$ cat src/rtl/spi_master_core_pkg.sv
// Shared types and constants for the SPI master shift engine.
package spi_master_core_pkg;

  localparam int unsigned NSS_NUM_DEFAULT = 4;

  localparam logic [1:0] SPI_DTB_8  = 2'd0;
  localparam logic [1:0] SPI_DTB_16 = 2'd1;
  localparam logic [1:0] SPI_DTB_24 = 2'd2;
  localparam logic [1:0] SPI_DTB_32 = 2'd3;

  typedef enum logic [1:0] {IDLE, LEAD, SHIFT, TRAIL} spi_state_e;

  // Frame length in bits for a DTB code.
  function automatic logic [7:0] dtb_bits(input logic [1:0] dtb);
    logic [7:0] bits;
    bits = 8'd32;
    case (dtb)
      SPI_DTB_8:  bits = 8'd8;
      SPI_DTB_16: bits = 8'd16;
      SPI_DTB_24: bits = 8'd24;
      SPI_DTB_32: bits = 8'd32;
      default:    bits = 8'd32;
    endcase
    return bits;
  endfunction

endpackage

$ cat src/rtl/spi_master_core_if.sv
// SPI pin bundle between the master core and the attached slaves.
interface spi_master_core_if
  import spi_master_core_pkg::*;
#(
  parameter int unsigned NSS_NUM = NSS_NUM_DEFAULT
);
  logic               sck;
  logic [NSS_NUM-1:0] nss;
  logic               mosi;
  logic               miso;

  modport master (output sck, output nss, output mosi, input miso);
  modport slave  (input sck, input nss, input mosi, output miso);
endinterface

$ cat src/rtl/spi_master_core_clkgen.sv
// SCK half-period timer: free-running counter that pulses tick_o when it reaches div_i.
module spi_master_core_clkgen #(
  parameter int unsigned DIV_WIDTH = 16
) (
  input  logic                 clk_i,
  input  logic                 rst_i,
  input  logic                 en_i,
  input  logic                 clr_i,
  input  logic [DIV_WIDTH-1:0] div_i,
  output logic                 tick_o
);

  logic [DIV_WIDTH-1:0] cnt_q, cnt_d;

  // Equality compare, so div_i = all-ones never wraps past the terminal count.
  assign tick_o = en_i & ~clr_i & (cnt_q == div_i);

  always_comb begin
    cnt_d = cnt_q;
    if (clr_i || !en_i || tick_o) begin
      cnt_d = '0;
    end else begin
      cnt_d = cnt_q + DIV_WIDTH'(1);
    end
  end

  always_ff @(posedge clk_i or posedge rst_i) begin
    if (rst_i) begin
      cnt_q <= '0;
    end else begin
      cnt_q <= cnt_d;
    end
  end

endmodule

$ cat src/rtl/spi_master_core.sv
// SPI master shift engine: 8..32-bit frames, all CPOL/CPHA modes, MSB/LSB first, burst NSS.
module spi_master_core
  import spi_master_core_pkg::*;
#(
  parameter int unsigned NSS_NUM    = NSS_NUM_DEFAULT,
  parameter int unsigned DATA_WIDTH = 32,
  parameter int unsigned DIV_WIDTH  = 16
) (
  input  logic                  clk_i,
  input  logic                  rst_i,
  input  logic                  en_i,
  input  logic                  cpol_i,
  input  logic                  cpha_i,
  input  logic                  lsb_i,
  input  logic                  ass_i,
  input  logic [1:0]            dtb_i,
  input  logic [NSS_NUM-1:0]    nss_i,
  input  logic [DIV_WIDTH-1:0]  div_i,
  input  logic                  tx_valid_i,
  output logic                  tx_ready_o,
  input  logic [DATA_WIDTH-1:0] tx_data_i,
  output logic                  rx_valid_o,
  output logic [DATA_WIDTH-1:0] rx_data_o,
  output logic                  busy_o,
  spi_master_core_if.master     spi
);

  spi_state_e            state_q, state_d;
  logic                  sck_q, sck_d, mosi_q, mosi_d;
  logic                  cpha_q, cpha_d, lsb_q, lsb_d, ass_q, ass_d;
  logic [1:0]            dtb_q, dtb_d;
  logic [NSS_NUM-1:0]    nss_q, nss_d;
  logic [DIV_WIDTH-1:0]  div_q, div_d;
  logic [DATA_WIDTH-1:0] tx_sr_q, tx_sr_d, rx_sr_q, rx_sr_d, rx_data_q, rx_data_d;
  logic [7:0]            edge_q, edge_d;

  logic                  tick, idle, frame_done, load, last_edge, samp_edge, shift_edge;
  logic [7:0]            n_bits, ld_n;
  logic                  ld_cpha, ld_lsb, hw_sel;
  logic [DATA_WIDTH-1:0] ld_word, rx_shifted, rx_word, rx_aligned;

  function automatic logic out_bit(input logic [DATA_WIDTH-1:0] sr, input logic lsb);
    return lsb ? sr[0] : sr[DATA_WIDTH-1];
  endfunction

  function automatic logic [DATA_WIDTH-1:0] shift_sr(input logic [DATA_WIDTH-1:0] sr,
                                                     input logic lsb);
    return lsb ? (sr >> 1) : (sr << 1);
  endfunction

  spi_master_core_clkgen #(
    .DIV_WIDTH(DIV_WIDTH)
  ) u_clkgen (
    .clk_i (clk_i),
    .rst_i (rst_i),
    .en_i  (en_i & ~idle),
    .clr_i (idle),
    .div_i (div_q),
    .tick_o(tick)
  );

  assign idle       = (state_q == IDLE);
  assign n_bits     = dtb_bits(dtb_q);
  // edge_q counts completed edges; edge_q[0]==0 means the current tick is an odd edge.
  assign last_edge  = (edge_q == ((n_bits << 1) - 8'd1));
  assign samp_edge  = cpha_q ? edge_q[0] : ~edge_q[0];
  assign shift_edge = cpha_q ? ~edge_q[0] : (edge_q[0] & ~last_edge);
  assign frame_done = (state_q == SHIFT) & tick & last_edge;
  assign load       = en_i & tx_valid_i & (idle | (frame_done & ass_q));

  assign ld_cpha = idle ? cpha_i : cpha_q;
  assign ld_lsb  = idle ? lsb_i : lsb_q;
  assign ld_n    = dtb_bits(idle ? dtb_i : dtb_q);
  // MSB-first words are left-aligned so the outgoing bit is always the top bit.
  assign ld_word = ld_lsb ? tx_data_i : (tx_data_i << (8'(DATA_WIDTH) - ld_n));

  assign rx_shifted = lsb_q ? {spi.miso, rx_sr_q[DATA_WIDTH-1:1]}
                            : {rx_sr_q[DATA_WIDTH-2:0], spi.miso};
  assign rx_word    = ((state_q == SHIFT) && tick && samp_edge) ? rx_shifted : rx_sr_q;
  assign rx_aligned = lsb_q ? (rx_word >> (8'(DATA_WIDTH) - n_bits)) : rx_word;

  always_comb begin
    state_d   = state_q;
    sck_d     = sck_q;
    mosi_d    = mosi_q;
    cpha_d    = cpha_q;
    lsb_d     = lsb_q;
    ass_d     = ass_q;
    dtb_d     = dtb_q;
    nss_d     = nss_q;
    div_d     = div_q;
    tx_sr_d   = tx_sr_q;
    rx_sr_d   = rx_sr_q;
    rx_data_d = rx_data_q;
    edge_d    = edge_q;

    unique case (state_q)
      IDLE: begin
        sck_d  = cpol_i;
        edge_d = '0;
        if (load) begin
          state_d = LEAD;
          cpha_d  = cpha_i;
          lsb_d   = lsb_i;
          ass_d   = ass_i;
          dtb_d   = dtb_i;
          nss_d   = nss_i;
          div_d   = div_i;
        end
      end
      LEAD: begin
        if (tick) state_d = SHIFT;
      end
      SHIFT: begin
        if (tick) begin
          sck_d  = ~sck_q;
          edge_d = edge_q + 8'd1;
          if (samp_edge) rx_sr_d = rx_shifted;
          if (shift_edge) begin
            mosi_d  = out_bit(tx_sr_q, lsb_q);
            tx_sr_d = shift_sr(tx_sr_q, lsb_q);
          end
          if (last_edge) begin
            rx_data_d = rx_aligned;
            state_d   = load ? SHIFT : TRAIL;
          end
        end
      end
      TRAIL: begin
        if (tick) state_d = IDLE;
      end
      default: state_d = IDLE;
    endcase

    // New word: with CPHA=0 the first bit must already be on MOSI before the first edge.
    if (load) begin
      edge_d  = '0;
      rx_sr_d = '0;
      if (!ld_cpha) begin
        mosi_d  = out_bit(ld_word, ld_lsb);
        tx_sr_d = shift_sr(ld_word, ld_lsb);
      end else begin
        tx_sr_d = ld_word;
      end
    end

    if (!en_i) state_d = IDLE;
  end

  always_ff @(posedge clk_i or posedge rst_i) begin
    if (rst_i) begin
      state_q   <= IDLE;
      sck_q     <= 1'b0;
      mosi_q    <= 1'b0;
      cpha_q    <= 1'b0;
      lsb_q     <= 1'b0;
      ass_q     <= 1'b0;
      dtb_q     <= '0;
      nss_q     <= '0;
      div_q     <= '0;
      tx_sr_q   <= '0;
      rx_sr_q   <= '0;
      rx_data_q <= '0;
      edge_q    <= '0;
    end else begin
      state_q   <= state_d;
      sck_q     <= sck_d;
      mosi_q    <= mosi_d;
      cpha_q    <= cpha_d;
      lsb_q     <= lsb_d;
      ass_q     <= ass_d;
      dtb_q     <= dtb_d;
      nss_q     <= nss_d;
      div_q     <= div_d;
      tx_sr_q   <= tx_sr_d;
      rx_sr_q   <= rx_sr_d;
      rx_data_q <= rx_data_d;
      edge_q    <= edge_d;
    end
  end

  assign busy_o     = ~idle;
  assign rx_valid_o = frame_done;
  assign rx_data_o  = frame_done ? rx_aligned : rx_data_q;
  // Outputs fed straight from config inputs are forced to their reset values during rst_i.
  assign tx_ready_o = ~rst_i & en_i & (idle | frame_done);
  assign spi.sck    = ~rst_i & (idle ? cpol_i : sck_q);
  assign spi.mosi   = mosi_q;

  assign hw_sel = idle ? ass_i : ass_q;

  always_comb begin
    spi.nss = {NSS_NUM{1'b1}};
    if (!rst_i) begin
      if (!hw_sel) begin
        spi.nss = ~nss_i;
      end else if (!idle) begin
        spi.nss = ~nss_q;
      end
    end
  end

endmodule

$ cat src/flat_wrapper.sv
// flat-port wrapper written by rule: the top's interface ports become plain ports
module spi_master_core_flat import spi_master_core_pkg::*;
#(
  parameter int unsigned NSS_NUM    = NSS_NUM_DEFAULT,
  parameter int unsigned DATA_WIDTH = 32,
  parameter int unsigned DIV_WIDTH  = 16
)
  (clk_i, rst_i, en_i, cpol_i, cpha_i, lsb_i, ass_i, dtb_i, nss_i, div_i, tx_valid_i, tx_ready_o, tx_data_i, rx_valid_o, rx_data_o, busy_o, spi_sck, spi_nss, spi_mosi, spi_miso);
  spi_master_core_if #(.NSS_NUM(NSS_NUM)) spi_i ();
  input  logic clk_i;
  input  logic rst_i;
  input  logic en_i;
  input  logic cpol_i;
  input  logic cpha_i;
  input  logic lsb_i;
  input  logic ass_i;
  input  logic [1:0] dtb_i;
  input  logic [NSS_NUM-1:0] nss_i;
  input  logic [DIV_WIDTH-1:0] div_i;
  input  logic tx_valid_i;
  output logic tx_ready_o;
  input  logic [DATA_WIDTH-1:0] tx_data_i;
  output logic rx_valid_o;
  output logic [DATA_WIDTH-1:0] rx_data_o;
  output logic busy_o;
  output wire logic [$bits(spi_i.sck)-1:0] spi_sck;
  output wire logic [$bits(spi_i.nss)-1:0] spi_nss;
  output wire logic [$bits(spi_i.mosi)-1:0] spi_mosi;
  input wire logic [$bits(spi_i.miso)-1:0] spi_miso;
  assign spi_sck = spi_i.sck;
  assign spi_nss = spi_i.nss;
  assign spi_mosi = spi_i.mosi;
  assign spi_i.miso = spi_miso;
  spi_master_core #(.NSS_NUM(NSS_NUM), .DATA_WIDTH(DATA_WIDTH), .DIV_WIDTH(DIV_WIDTH)) u_core (.clk_i(clk_i), .rst_i(rst_i), .en_i(en_i), .cpol_i(cpol_i), .cpha_i(cpha_i), .lsb_i(lsb_i), .ass_i(ass_i), .dtb_i(dtb_i), .nss_i(nss_i), .div_i(div_i), .tx_valid_i(tx_valid_i), .tx_ready_o(tx_ready_o), .tx_data_i(tx_data_i), .rx_valid_o(rx_valid_o), .rx_data_o(rx_data_o), .busy_o(busy_o), .spi(spi_i));
endmodule
$ cat config.mk
export PLATFORM = asap7
export DESIGN_NAME = spi_master_core_flat
export DESIGN_NICKNAME = d
export VERILOG_FILES = /design/src/rtl/spi_master_core_pkg.sv /design/src/rtl/spi_master_core_if.sv /design/src/rtl/spi_master_core_clkgen.sv /design/src/rtl/spi_master_core.sv /design/src/flat_wrapper.sv
export SDC_FILE = /design/constraint.sdc
export NUM_CORES = 1
export LEC_CHECK = 0
export BUFFER_PORTS_ARGS = -buffer_cell BUFx2_ASAP7_75t_R
export CORE_UTILIZATION = 30
export CORNER = TC
export DETAILED_ROUTE_END_ITERATION = 8
export GPL_TIMING_DRIVEN = 1
export PLACE_DENSITY_LB_ADDON = 0.15
export SYNTH_ARGS = -nofsm -noshare
export SYNTH_HDL_FRONTEND = slang
export SYNTH_SLANG_ARGS = --single-unit
$ cat constraint.sdc
# times in ps, capacitances in fF
create_clock -name clk_i -period 1130 [get_ports clk_i]
set_clock_uncertainty 15 [all_clocks]
set_input_delay 113 -clock clk_i [delete_from_list [all_inputs] [get_ports clk_i]]
set_output_delay 113 -clock clk_i [all_outputs]
set_load 10 [all_outputs]
* Yosys cells after proc, flatten, opt, wreduce, memory -nomap -nowiden
Index checks and enable logic that the tools add are counted.
** Word-level totals
- Flip-flop bits (word level) :: 149
- Input port bits :: 63
- Output and inout bits :: 41
- Logic and storage cells :: 130
** Cells by class
- Add/sub/neg operators :: 5
- Equal/unequal tests :: 18
- Shifts and indexed selects :: 2
- Multiplexer cells :: 49
- Bitwise operators :: 21
- Reductions and logical operators :: 21
** Operators by type and width (number)
- $mux 32 :: 16
- $pmux 8 s4 :: 2
- $shl 32x8->32 :: 1
- $shr 32x8->32 :: 1
- $add 16x1->16 const B :: 1
- $eq 16x16->1 :: 1
- $mux 16 :: 1
- $mux 8 :: 2
- $pmux 8 s2 :: 1
- $sub 6x8->8 const A :: 2
- $mux 1 :: 15
- $mux 2 :: 7
- $and 1x1->1 :: 12
- $eq 2x2->1 const B :: 6
- $mux 4 :: 3
- $ne 3x2->1 const B :: 4
- $reduce_bool 2->1 :: 5
- $reduce_and 3->1 :: 3
- $add 8x1->8 const B :: 1
- $eq 8x8->1 :: 1
- $not 4->4 :: 2
- $pmux 2 s4 :: 1
- $sub 8x1->8 const B :: 1
- $eq 2x1->1 const B :: 3
- other kinds (13) :: 24

* Logic depth before layout (Yosys ltp)
Gate-level depths: netlist of the first run.
- Depth in word-level cells :: 15
- Depth in mapped cells :: 11
- Depth with buffers taken out :: 8

* By module
From an unflattened synthesis of the first run, not the netlist that was laid out.
** Second synthesis, totals
- Cells, all modules :: 1128
- Area total of the unflattened synthesis :: 151.559 um^2
** Modules (own cells, without submodules)
- spi_master_core :: times used 1, cells each 1034, area each 136.454 um^2, seq. area each 50.418 um^2
- spi_master_core_clkgen :: times used 1, cells each 94, area each 15.105 um^2, seq. area each 6.065 um^2

* Least setup slack after synthesis of the first run
OpenSTA, ideal clock, no wires.
- Path kind :: input to output
- Start point :: in rst_i
- End point :: out spi_sck
- Arrival time :: 703.5 ps
- Data required time :: 1002.0 ps
- Path slack :: 298.5 ps
- Stages :: 2
- Buffers on the path :: 0
- Cell sequence :: INVx1 OA211x2
** Between the ends
- Word-level cells in the longest chain between the ends :: 2
** Ends and longest elaborated chain
- start, declared :: line flat_wrapper.sv:11 : input logic rst_i;
- $not 1->1 :: line spi_master_core.sv:187 : assign spi.sck = ~rst_i & (idle ? cpol_i : sck_q);
- $and 1x1->1 :: line spi_master_core.sv:187
- end, declared :: line flat_wrapper.sv:26 : output wire logic [$bits(spi_i.sck)-1:0] spi_sck;
No other way between the ends.

* Worst setup path after layout of the first run
- Start point :: reg u_core.dtb_q[0]
- End point :: out rx_data_o[3]
** Between the ends
- Word-level cells in the longest chain between the ends :: 6
- Elaborated cells between the ends (all ways) :: 12
- Those cells by class :: 2 x add/sub; 4 x eq/ne; 1 x shift; 3 x mux; 1 x bitwise; 1 x reduce/logical
** Ends and longest elaborated chain
- start, declared :: line spi_master_core.sv:31 : logic [1:0] dtb_q, dtb_d;
- start signal, assigned :: line spi_master_core.sv:172 : dtb_q <= dtb_d;
- $eq 2x2->1 (tied with other cells) :: line spi_master_core_pkg.sv:17 : case (dtb)
- $pmux 8 s4 (*) :: line spi_master_core_pkg.sv:17
- $sub 6x8->8 or $sub 8x1->8 (tied branches) :: line spi_master_core.sv:80, spi_master_core.sv:65
- $shr 32x8->32 or $eq 8x8->1 (tied branches) :: line spi_master_core.sv:80, spi_master_core.sv:65
- $mux 32 or $and 1x1->1 (tied branches) :: line spi_master_core.sv:80, spi_master_core.sv:68
- $mux 32 (*) :: line spi_master_core.sv:184 : assign rx_data_o = frame_done ? rx_aligned : rx_data_q;
- end, declared :: line flat_wrapper.sv:24 : output logic [DATA_WIDTH-1:0] rx_data_o;
Mark *: on every way between the ends. The rest lies on a longest branch, timed or not. The select of a mux whose other input is x is not followed.

==> results_dict.tcl, run 1 <==
set metrics [dict create \
    status "finished, final reports clean" \
    hp-start "div_i[5]" \
    hold_path.class "input port to flop" \
    clkPwrFrac 0.414 \
    critical_path.slowest_cell "DFFASRHQNx1" \
    cts-resized-gates 0 \
    fin_crit_sh 0.6918 \
    num_vias 12190 \
    reg2reg_setup_slack_ps 566 \
    cellPowerDensity_nw_per_um2 2565 \
    place.gp.congestion 0.5422 \
    grt_usage 0.08288 \
    final_cell_mix "DFFASRHQNx1, TIEHIx1, AO21x1" \
    final-setup-viol-count 0 \
    crit_family "simple AND/OR/NAND/NOR gates" \
    whs_path_depth 2 \
    pwr-share-comb 0.269 \
    maxSlewHeadroom 0.2393 \
    synth_ff_type "DFFASRHQNx1" \
    coreArea_um2 520.5 \
    hold_end "u_core.div_q[5]" \
    switching_share 0.3395 \
    ant_nets 0 \
    port_buffers 103 \
    tightest_slew_ps 243.4 \
    ioPinCount 104 \
    top_layer "M5" \
    drive_gt1_frac 0.3378 \
    syn_avg_cell_area_um2 0.1374 \
    route.m4.wl_um 329 \
    syn_to_final_growth_pct 11.50 \
    grt_max_degree 76 \
    timing.final.crit_period_ps 781.7 \
    dp_cells 1475 \
    max_freq_mhz 1279 \
    utilization 0.3396 \
    vdd_ir_drop_max_mv 0.9522 \
    postCtsSetupRepairBufs 0 \
    rows 84 \
    cts_tree "done" \
    hold_viol 0 \
    p_seq_frac 0.317 \
    multi_input_area_um2 91.99 \
    ff_latch_area_um2 56.48 \
    netlist_area_um2 158.5 \
    start_util 0.3045 \
    wl_m3_um 1890 \
    critPathArrivalTime_ps 654 \
    slew_violations 0 \
    clk_latency_ps 86 \
    clkTransAtPathRegs_ps 14 \
    nNetsFinal 1389 \
    die_h_um 24.99 \
    cp_cell_sequence "XOR2x2, OR4x1, OR4x1, INVx4, AND2x2, AOI211x1, BUFx2" \
    cp.required_ps 1002 \
    yosysSeqAreaShare 0.3563 \
    cp-startpoint "u_core.dtb_q[0]" \
    first_iter_violations 339 \
    reg2reg_to "u_core.rx_data_q[15]" \
    synth_seq_cells 149 \
    cts_made_buffers 17 \
    r2r_cells 8 \
    cp_max_fo 36 \
    cell_internal_pwr_uw 299.3 \
    fin_setup_tns_ps 0 \
    postRouteWirelength_um 4274 \
    worstSetupPathType "flop to output port" \
    cp.depth 7 \
    synthArstFlopShare 1.000 \
    wl_m2_um 1976 \
    dieArea_um2 624.3 \
    post_drt_wl_per_cell_um 2.838 \
    start_kind "flop" \
    ctsHtreeMaxLevel 4 \
    grt_pass1_wl_um 6385 \
    synthDistinctLibCells 39 \
    overflow 0 \
    clock_path_buffers 2 \
    final.fill_count 2489 \
    reg2reg_from "u_core.dtb_q[0]" \
    clock-sinks 149 \
    hpwl_um 2913 \
    ctsHoldBuffers 0 \
    fp.dieW_um 24.99 \
    cp-end-kind "output port" \
    drcViolationCount 0 \
    antenna_cells 0 \
    power.switching_uw 153.9 \
    slowest_delay_ps 131 \
    stdcell_count 1506 \
    firstDrtPassIters 4 \
    yosysWarnings 1 \
    vias_per_cell 8.093 \
    crit_top_cell "OR4x1" \
    synthCells 1154 \
    cp_num_buf_inv 2 \
    cap_violations 0 \
    rsz0062_at_grt "false" \
    cts_root_buf "BUFx8" \
    power.leakage_nw 135.4 \
    grt_pass1_vias 10590 \
]
stage by stage:
stage               total power, mW  setup WS (ps)  instance area [um^2]  hold WS (ps)
floorplan                    0.2510          298.5                 165.0         43.05
global placement             0.2681          441.3                 169.6         44.82
detailed placement           0.2677          434.4                 169.6         45.24
CTS                          0.4568          344.4                 176.7         32.27
global route                 0.4697          318.9                 176.7         28.62
finish                       0.4533          348.3                 176.7         35.04
cell usage after synthesis, drive strengths merged (2+ instances only):
cell | n | area share
OA21 | 93 | 0.060
AOI22 | 2 | 0.0018
AND4 | 15 | 0.0097
OR3 | 25 | 0.014
AO222 | 2 | 0.0022
OA31 | 2 | 0.0028
XOR2 | 24 | 0.024
AO22 | 8 | 0.0066
XNOR2 | 2 | 0.0020
DFFASRHQN | 149 | 0.36
AND5 | 3 | 0.0022
OAI22 | 47 | 0.043
AND2 | 120 | 0.066
AOI21 | 36 | 0.026
AO32 | 10 | 0.0074
INV | 26 | 0.0075
OR4 | 18 | 0.012
OR5 | 12 | 0.0088
BUF | 108 | 0.056
OR2 | 19 | 0.010
AOI211 | 18 | 0.020
OA211 | 25 | 0.018
AOI221 | 7 | 0.0090
AO21 | 144 | 0.081
NAND2 | 67 | 0.037
AO221 | 47 | 0.043
OAI21 | 14 | 0.010
NOR2 | 36 | 0.020
AND3 | 72 | 0.040
cell families (layout without fill, tap and decap cells):
group / Yosys count / in the layout / synth area share
and+or+nand+nor: 388 / 388 / 0.2204
other: 1 / 149 / 0.0002759
DFF: 149 / 149 / 0.3563
AOI/OAI and AO/OA: 456 / 456 / 0.3336
xor gates and xnor gates: 26 / 26 / 0.02631
buffers and inverters: 134 / 170 / 0.06310
power groups by stage:
stage / sequential [mW] / clock, mW / combinational (mW)
4_1_cts: 0.144 / 0.191 / 0.122
3_5_place_dp: 0.146 / 0 / 0.122
6_report: 0.144 / 0.188 / 0.122
2_1_floorplan: 0.143 / 0 / 0.108
5_1_grt: 0.144 / 0.197 / 0.128
3_3_place_gp: 0.146 / 0 / 0.122
how the worst max path moves through the flow:
stage | endpoint | slack [ps]
after global placement | rx_data_o[3] | 441
after detailed placement | rx_data_o[3] | 434
after floorplan | spi_sck | 298
final | rx_data_o[3] | 348
after CTS | rx_data_o[3] | 344
after global routing | rx_data_o[2] | 319
flip-flops by register name, indices dropped and copies added (netlist names), 2 cells and up:
register / count
u_core.dtb_q: 2
u_core.u_clkgen.cnt_q: 16
u_core.rx_sr_q: 32
u_core.rx_data_q: 32
u_core.div_q: 16
u_core.edge_q: 8
u_core.tx_sr_q: 32
u_core.nss_q: 4
u_core.state_q: 2
layout make-up:
class	instances	share of cell area
multi-input combinational	870	0.5205
tap	168	0.02772
timing repair buffer	113	0.04776
clock buffer	19	0.03143
inverter	26	0.007095
clock inverter	12	0.009074
sequential	149	0.3196
tie	149	0.03688
layer usage:
| layer | track usage | up-vias |
|---|---|---|
| M5 | 0.01901 | 0 |
| M2 | 0.2166 | 7090 |
| M4 | 0.02665 | 59 |
| M3 | 0.1461 | 605 |
| M1 | - | 4434 |
| M6 | 0 | 0 |
| M7 | 0 | - |
No activity file was read; power rests on OpenSTA's default activity.
==> inputs of run 2 (changes only) <==
==> constraint.sdc (replaced) <==
# times in ps, capacitances in fF
create_clock -name clk_i -period 675 [get_ports clk_i]
set_clock_uncertainty 15 [all_clocks]
set_input_delay 67.5 -clock clk_i [delete_from_list [all_inputs] [get_ports clk_i]]
set_output_delay 67.5 -clock clk_i [all_outputs]
set_load 10 [all_outputs]
==> run 2 against run 1 <==
Against the previous run: via count rose by 0.87%; sequential power is 66% higher; clock power grew 70%; routed wire length decreased by 0.77%; highest routed layer unchanged.
==> results_dict.tcl, run 2 (synthesis gave the netlist of run 1 again) <==
set metrics [dict create \
    vias_per_cell 7.983 \
    antenna_cells 0 \
    first_iter_violations 274 \
    maxSlewHeadroom 0.2192 \
    dieArea_um2 624.3 \
    top_regs "u_core.rx_data_q: 32 flops, u_core.rx_sr_q: 32 flops, u_core.tx_sr_q: 32 flops" \
    critPathArrivalTime_ps 555 \
    cp.required_ps 593 \
    nNetsFinal 1422 \
    fp.dieW_um 24.99 \
    clock-sinks 149 \
    cp_max_fo 19 \
    coreArea_um2 520.5 \
    slew_violations 0 \
    grt_pass1_vias 10900 \
    syn_to_final_growth_pct 13.41 \
    ioPinCount 104 \
    grt_usage 0.08261 \
    start_util 0.3045 \
    utilization 0.3454 \
    power.leakage_nw 139.4 \
    clkTransAtPathRegs_ps 14 \
    num_vias 12290 \
    hold_path.class "input port to flop" \
    hpwl_um 2994 \
    start_kind "flop" \
    drcViolationCount 0 \
    clock_path_buffers 2 \
    clk_latency_ps 84 \
    cp-end-kind "output port" \
    cap_violations 0 \
    power.switching_uw 257.2 \
    ant_nets 0 \
    port_buffers 103 \
    grt_max_degree 117 \
    max_freq_mhz 1568 \
    worstSetupPathType "flop to output port" \
    rsz0062_at_grt "false" \
    clkPwrFrac 0.417 \
    status "finished, final reports clean" \
    r2r_cells 9 \
    postRouteWirelength_um 4241 \
    whs_path_depth 3 \
    timing.final.crit_period_ps 637.6 \
    holdWs_ps 10.68 \
    cts_root_buf "BUFx8" \
    hold_viol 0 \
    p_seq_frac 0.310 \
    final_cell_mix "DFFASRHQNx1, TIEHIx1, BUFx2" \
    vdd_ir_drop_max_mv 2.211 \
    final-setup-viol-count 0 \
    overflow 0 \
    cell_internal_pwr_uw 511.4 \
    tightest_slew_ps 249.8 \
    fin_setup_tns_ps 0 \
    cts_tree "done" \
    switching_share 0.3346 \
    grt_pass1_wl_um 6389 \
    firstDrtPassIters 6 \
    die_h_um 24.99 \
    fin_crit_sh 0.9447 \
    drive_gt1_frac 0.3564 \
    cts_made_buffers 17 \
    rows 84 \
    place.gp.congestion 0.5564 \
    pwr-share-comb 0.273 \
    cellPowerDensity_nw_per_um2 4276 \
    ctsHtreeMaxLevel 4 \
    post_drt_wl_per_cell_um 2.754 \
]
## run 2: changes by cell type in the layout (fill, tap and decap cells not counted), moves of 2 or more
cell    before  now
BUFx2      104  132
BUFx6f       1    5
INVx5        4    1
BUFx10       0    2
INVx4        4    6
## run 2: path summary, 6_finish.rpt
path / start / endpoint / slack, ps
max: u_core.u_clkgen.cnt_q[0] / rx_data_o[7] / 37
min: div_i[2] / u_core.div_q[2] / 11
max reg2reg: u_core.u_clkgen.cnt_q[0] / u_core.spi.mosi / 118
min reg2reg: u_core.rx_data_q[31] / u_core.rx_data_q[31] / 45
max in group asynchronous: rst_i / u_core.rx_sr_q[8] / 460
min in group asynchronous: rst_i / u_core.nss_q[3] / 11
## run 2: metrics by stage
stage | total power [mW] | cell area (um^2) | std cells | setup slack, ps
after floorplan | 0.4193 | 165.0 | 1302 | 178.7
after global placement | 0.4498 | 170.3 | 1480 | 82.93
after detailed placement | 0.4497 | 170.3 | 1480 | 74.35
after CTS | 0.7759 | 179.6 | 1539 | 2.994
after global routing | 0.7971 | 179.8 | 1540 | 9.995
final | 0.7686 | 179.8 | 1540 | 37.36
## run 2: what timing repair did
item / 4_1_cts / 5_1_grt
pin swaps: 0 / 1
setup buffers: 0 / 1
hold buffers: 27 / 0
setup endpoints to repair: 7 / 16
resized for setup: 2 / 4
hold endpoints to repair: 57 / 0
## run 2: layout make-up
cell class	count	area [um^2]
Fill cell	2537	340.7
Multi-Input combinational cell	870	92.03
Sequential cell	149	56.48
Timing Repair Buffer	146	11.21
Tie cell	149	6.517
Clock buffer	21	5.861
Tap cell	168	4.899
Clock inverter	11	1.516
Inverter	26	1.254
## run 2: worst max-delay path, stage by stage (launching register included)
cell and delay, ps:
DFFASRHQNx1 81, XOR2x2 39, OR4x1 44, OR2x2 49, OR3x2 78, AO21x1 59
AO221x1 51, AOI211x1 20, BUFx2 44
## run 2: power groups by stage
stage          Sequential [mW]  Combinational, mW  Clock (mW)
2_1_floorplan            0.239              0.181           0
3_3_place_gp             0.243              0.207           0
3_5_place_dp             0.243              0.207           0
4_1_cts                  0.239              0.210       0.327
5_1_grt                  0.240              0.220       0.337
6_report                 0.239              0.210       0.320
## run 2: routing by layer
metal | routed length, um | GRT usage | up-vias
M7 | 0 | 0 | -
M1 | - | - | 4501
M3 | 1918 | 0.1483 | 644
M2 | 1883 | 0.2132 | 7088
M5 | 91 | 0.01979 | 0
M6 | 0 | 0 | 0
M4 | 346 | 0.02509 | 61
==> inputs of run 3 (changes only) <==
--- a/config.mk
+++ b/config.mk
@@ -5,6 +5,7 @@
 export SDC_FILE = /design/constraint.sdc
 export NUM_CORES = 1
 export LEC_CHECK = 0
+export ABC_AREA = 1
 export BUFFER_PORTS_ARGS = -buffer_cell BUFx2_ASAP7_75t_R
 export CORE_UTILIZATION = 30
 export CORNER = TC
==> run 3 against run 2 <==
Against the previous run: hold slack worse by 5.0 ps; routed wire length shrank 1.6%; sequential share of layout area decreased by 2.3 points; critical path type unchanged.
==> results_dict.tcl, run 3 <==
set metrics [dict create \
    post_drt_wl_per_cell_um 2.314 \
    grt_usage 0.07643 \
    drcViolationCount 0 \
    utilization 0.3471 \
    cp_max_fo 22 \
    start_util 0.3049 \
    cap_violations 0 \
    power.switching_uw 718.9 \
    clkTransAtPathRegs_ps 14 \
    synthCells 1381 \
    clkPwrFrac 0.211 \
    cp-end-kind "output port" \
    yosysSeqAreaShare 0.3319 \
    start_kind "flop" \
    coreArea_um2 558.1 \
    place.gp.congestion 0.5503 \
    m2_usage 0.1870 \
    yosysWarnings 1 \
    status "finished, final reports clean" \
    yosysMostFrequentCell "AO21x1" \
    max_freq_mhz 1585 \
    yosys.area.top_type_share 0.3319 \
    grt_pass1_vias 11250 \
    worstSetupPathType "flop to output port" \
    tightest_slew_ps 315.3 \
    timing.final.crit_period_ps 631.0 \
    cp_cell_sequence "INVx1, NAND2x1, AND2x2, INVx2, NOR2x2, NAND2x1, AND3x1, AOI21x1, OAI21x1, AOI21x1, BUFx2" \
    synth_area_leaders "DFFASRHQNx1, AO21x1, NAND2x1, AOI21x1, NOR2x1" \
    setup_ws_ps 43.99 \
    hold_viol 0 \
    power.leakage_nw 155.6 \
    cts_made_buffers 17 \
    layout_commonest_cell "AO21x1" \
    final_cell_mix "AO21x1, NAND2x1, DFFASRHQNx1, TIEHIx1, NOR2x1" \
    critical_path.slowest_cell "NOR2x2" \
    fp.dieW_um 25.82 \
    drive_gt1_frac 0.2603 \
    route.m4.wl_um 236 \
    grt_max_degree 135 \
    hold_path.class "input port to flop" \
    top_usage_layer "M2" \
    syn_to_final_growth_pct 13.84 \
    ioPinCount 104 \
    ant_nets 0 \
    maxSlewHeadroom 0.01456 \
    hpwl_um 3064 \
    place_area_um2 184.4 \
    firstDrtPassIters 4 \
    dieArea_um2 666.6 \
    final-setup-viol-count 0 \
    critPathArrivalTime_ps 549 \
    final_area_um2 193.7 \
    pwr-share-comb 0.570 \
    p_seq_frac 0.220 \
    cts_root_buf "BUFx8" \
    cell_internal_pwr_uw 808.3 \
    clk_latency_ps 92 \
    nNetsFinal 1681 \
    synth_common_cells "AO21x1, NAND2x1, DFFASRHQNx1" \
    postRouteWirelength_um 4172 \
    die_h_um 25.82 \
    cp.required_ps 593 \
    fin_crit_sh 0.9348 \
    rows 87 \
    synthArstFlopShare 1.000 \
    wl_m3_um 1980 \
    num_vias 12380 \
    first_iter_violations 279 \
    top_regs "u_core.rx_data_q: 32 flops, u_core.rx_sr_q: 32 flops, u_core.tx_sr_q: 32 flops" \
    slew_violations 0 \
    grt_pass1_wl_um 6356 \
    slowest_delay_ps 89 \
    switching_share 0.4707 \
    grtUsagem4 0.02345 \
    place_ws_ps 117.9 \
    synth_ff_type "DFFASRHQNx1" \
    cts_tree "done" \
    clock-sinks 149 \
    rsz0062_at_grt "false" \
    port_buffers 103 \
    clock_path_buffers 2 \
    syn_avg_cell_area_um2 0.1232 \
    netlist_area_um2 170.2 \
    overflow 0 \
    grt_use_m3 0.1454 \
    synth_area_leader_cell "DFFASRHQNx1" \
    fin_setup_tns_ps 0 \
    cellPowerDensity_nw_per_um2 7883 \
    vdd_ir_drop_max_mv 3.474 \
    vias_per_cell 6.865 \
    synthDistinctLibCells 39 \
    ctsHtreeMaxLevel 4 \
    synth_seq_cells 149 \
    antenna_cells 0 \
    wl_m2_um 1850 \
]
-- run 3: power by group through the flow --
stage / sequential (mW) / combinational [mW] / clock, mW
2_1_floorplan: 0.333 / 0.802 / 0
3_3_place_gp: 0.340 / 0.867 / 0
3_5_place_dp: 0.340 / 0.869 / 0
4_1_cts: 0.336 / 0.873 / 0.328
5_1_grt: 0.340 / 0.914 / 0.338
6_report: 0.336 / 0.870 / 0.322
-- run 3: logic make-up after synthesis --
logic type / Yosys count / share of synthesized area
AOI/OAI and AO/OA: 447 / 0.2718
xor gates and xnor gates: 29 / 0.02836
and+or+nand+nor: 534 / 0.2916
buffers and inverters: 221 / 0.07607
DFF: 149 / 0.3319
other: 1 / 0.0002570
-- run 3: final timing paths --
check                           depth (start not counted)                  from                    to  slack, ps
worst max-delay path                                   11      u_core.edge_q[0]          rx_data_o[6]         44
worst min-delay path                                    3             div_i[15]      u_core.div_q[15]          6
worst max register to register                         11     u_core.state_q[0]    u_core.tx_sr_q[13]        161
worst min register to register                          1  u_core.rx_data_q[27]  u_core.rx_data_q[27]         46
max in group asynchronous                               4                 rst_i  u_core.rx_data_q[15]        477
min in group asynchronous                               3                 rst_i       u_core.dtb_q[0]          8
-- run 3: what timing repair did --
action,4_1_cts,5_1_grt
hold endpoints to repair,16,20
hold buffers,16,15
resized for setup,0,1
endpoints found under the setup margin,0,9
setup buffers,0,0
-- run 3: cell type report --
| class | instances | area (um^2) |
|---|---|---|
| clock buffer | 21 | 6.065 |
| clock inverter | 9 | 1.035 |
| timing repair buffer | 153 | 11.61 |
| tap | 174 | 5.074 |
| fill | 2802 | 364.4 |
| tie | 149 | 6.517 |
| inverter | 138 | 6.226 |
| sequential | 149 | 56.48 |
| multi-input combinational | 1010 | 100.7 |
-- run 3: routing by layer --
metal	part of all wire	up-vias
M7	0	-
M6	0	0
M5	0.025	0
M4	0.057	78
M3	0.47	433
M2	0.44	7035
M1	-	4831
-- run 3: worst max-delay path, delay by kind of cell, from the launching register on --
family | cells | cell delay (ps)
AND/OR/NAND/NOR | 5 | 202
buffers and inverters | 3 | 113
AO/OA/AOI/OAI | 3 | 49
flip-flops | 1 | 78
-- run 3: per-stage QoR --
stage	hold WS (ps)	power (mW)	std cells
floorplan	43.88	1.135	1529
global placement	45.61	1.208	1742
detailed placement	46.00	1.209	1742
CTS	1.016	1.537	1788
global route	-0.005870	1.592	1803
finish	5.670	1.527	1803
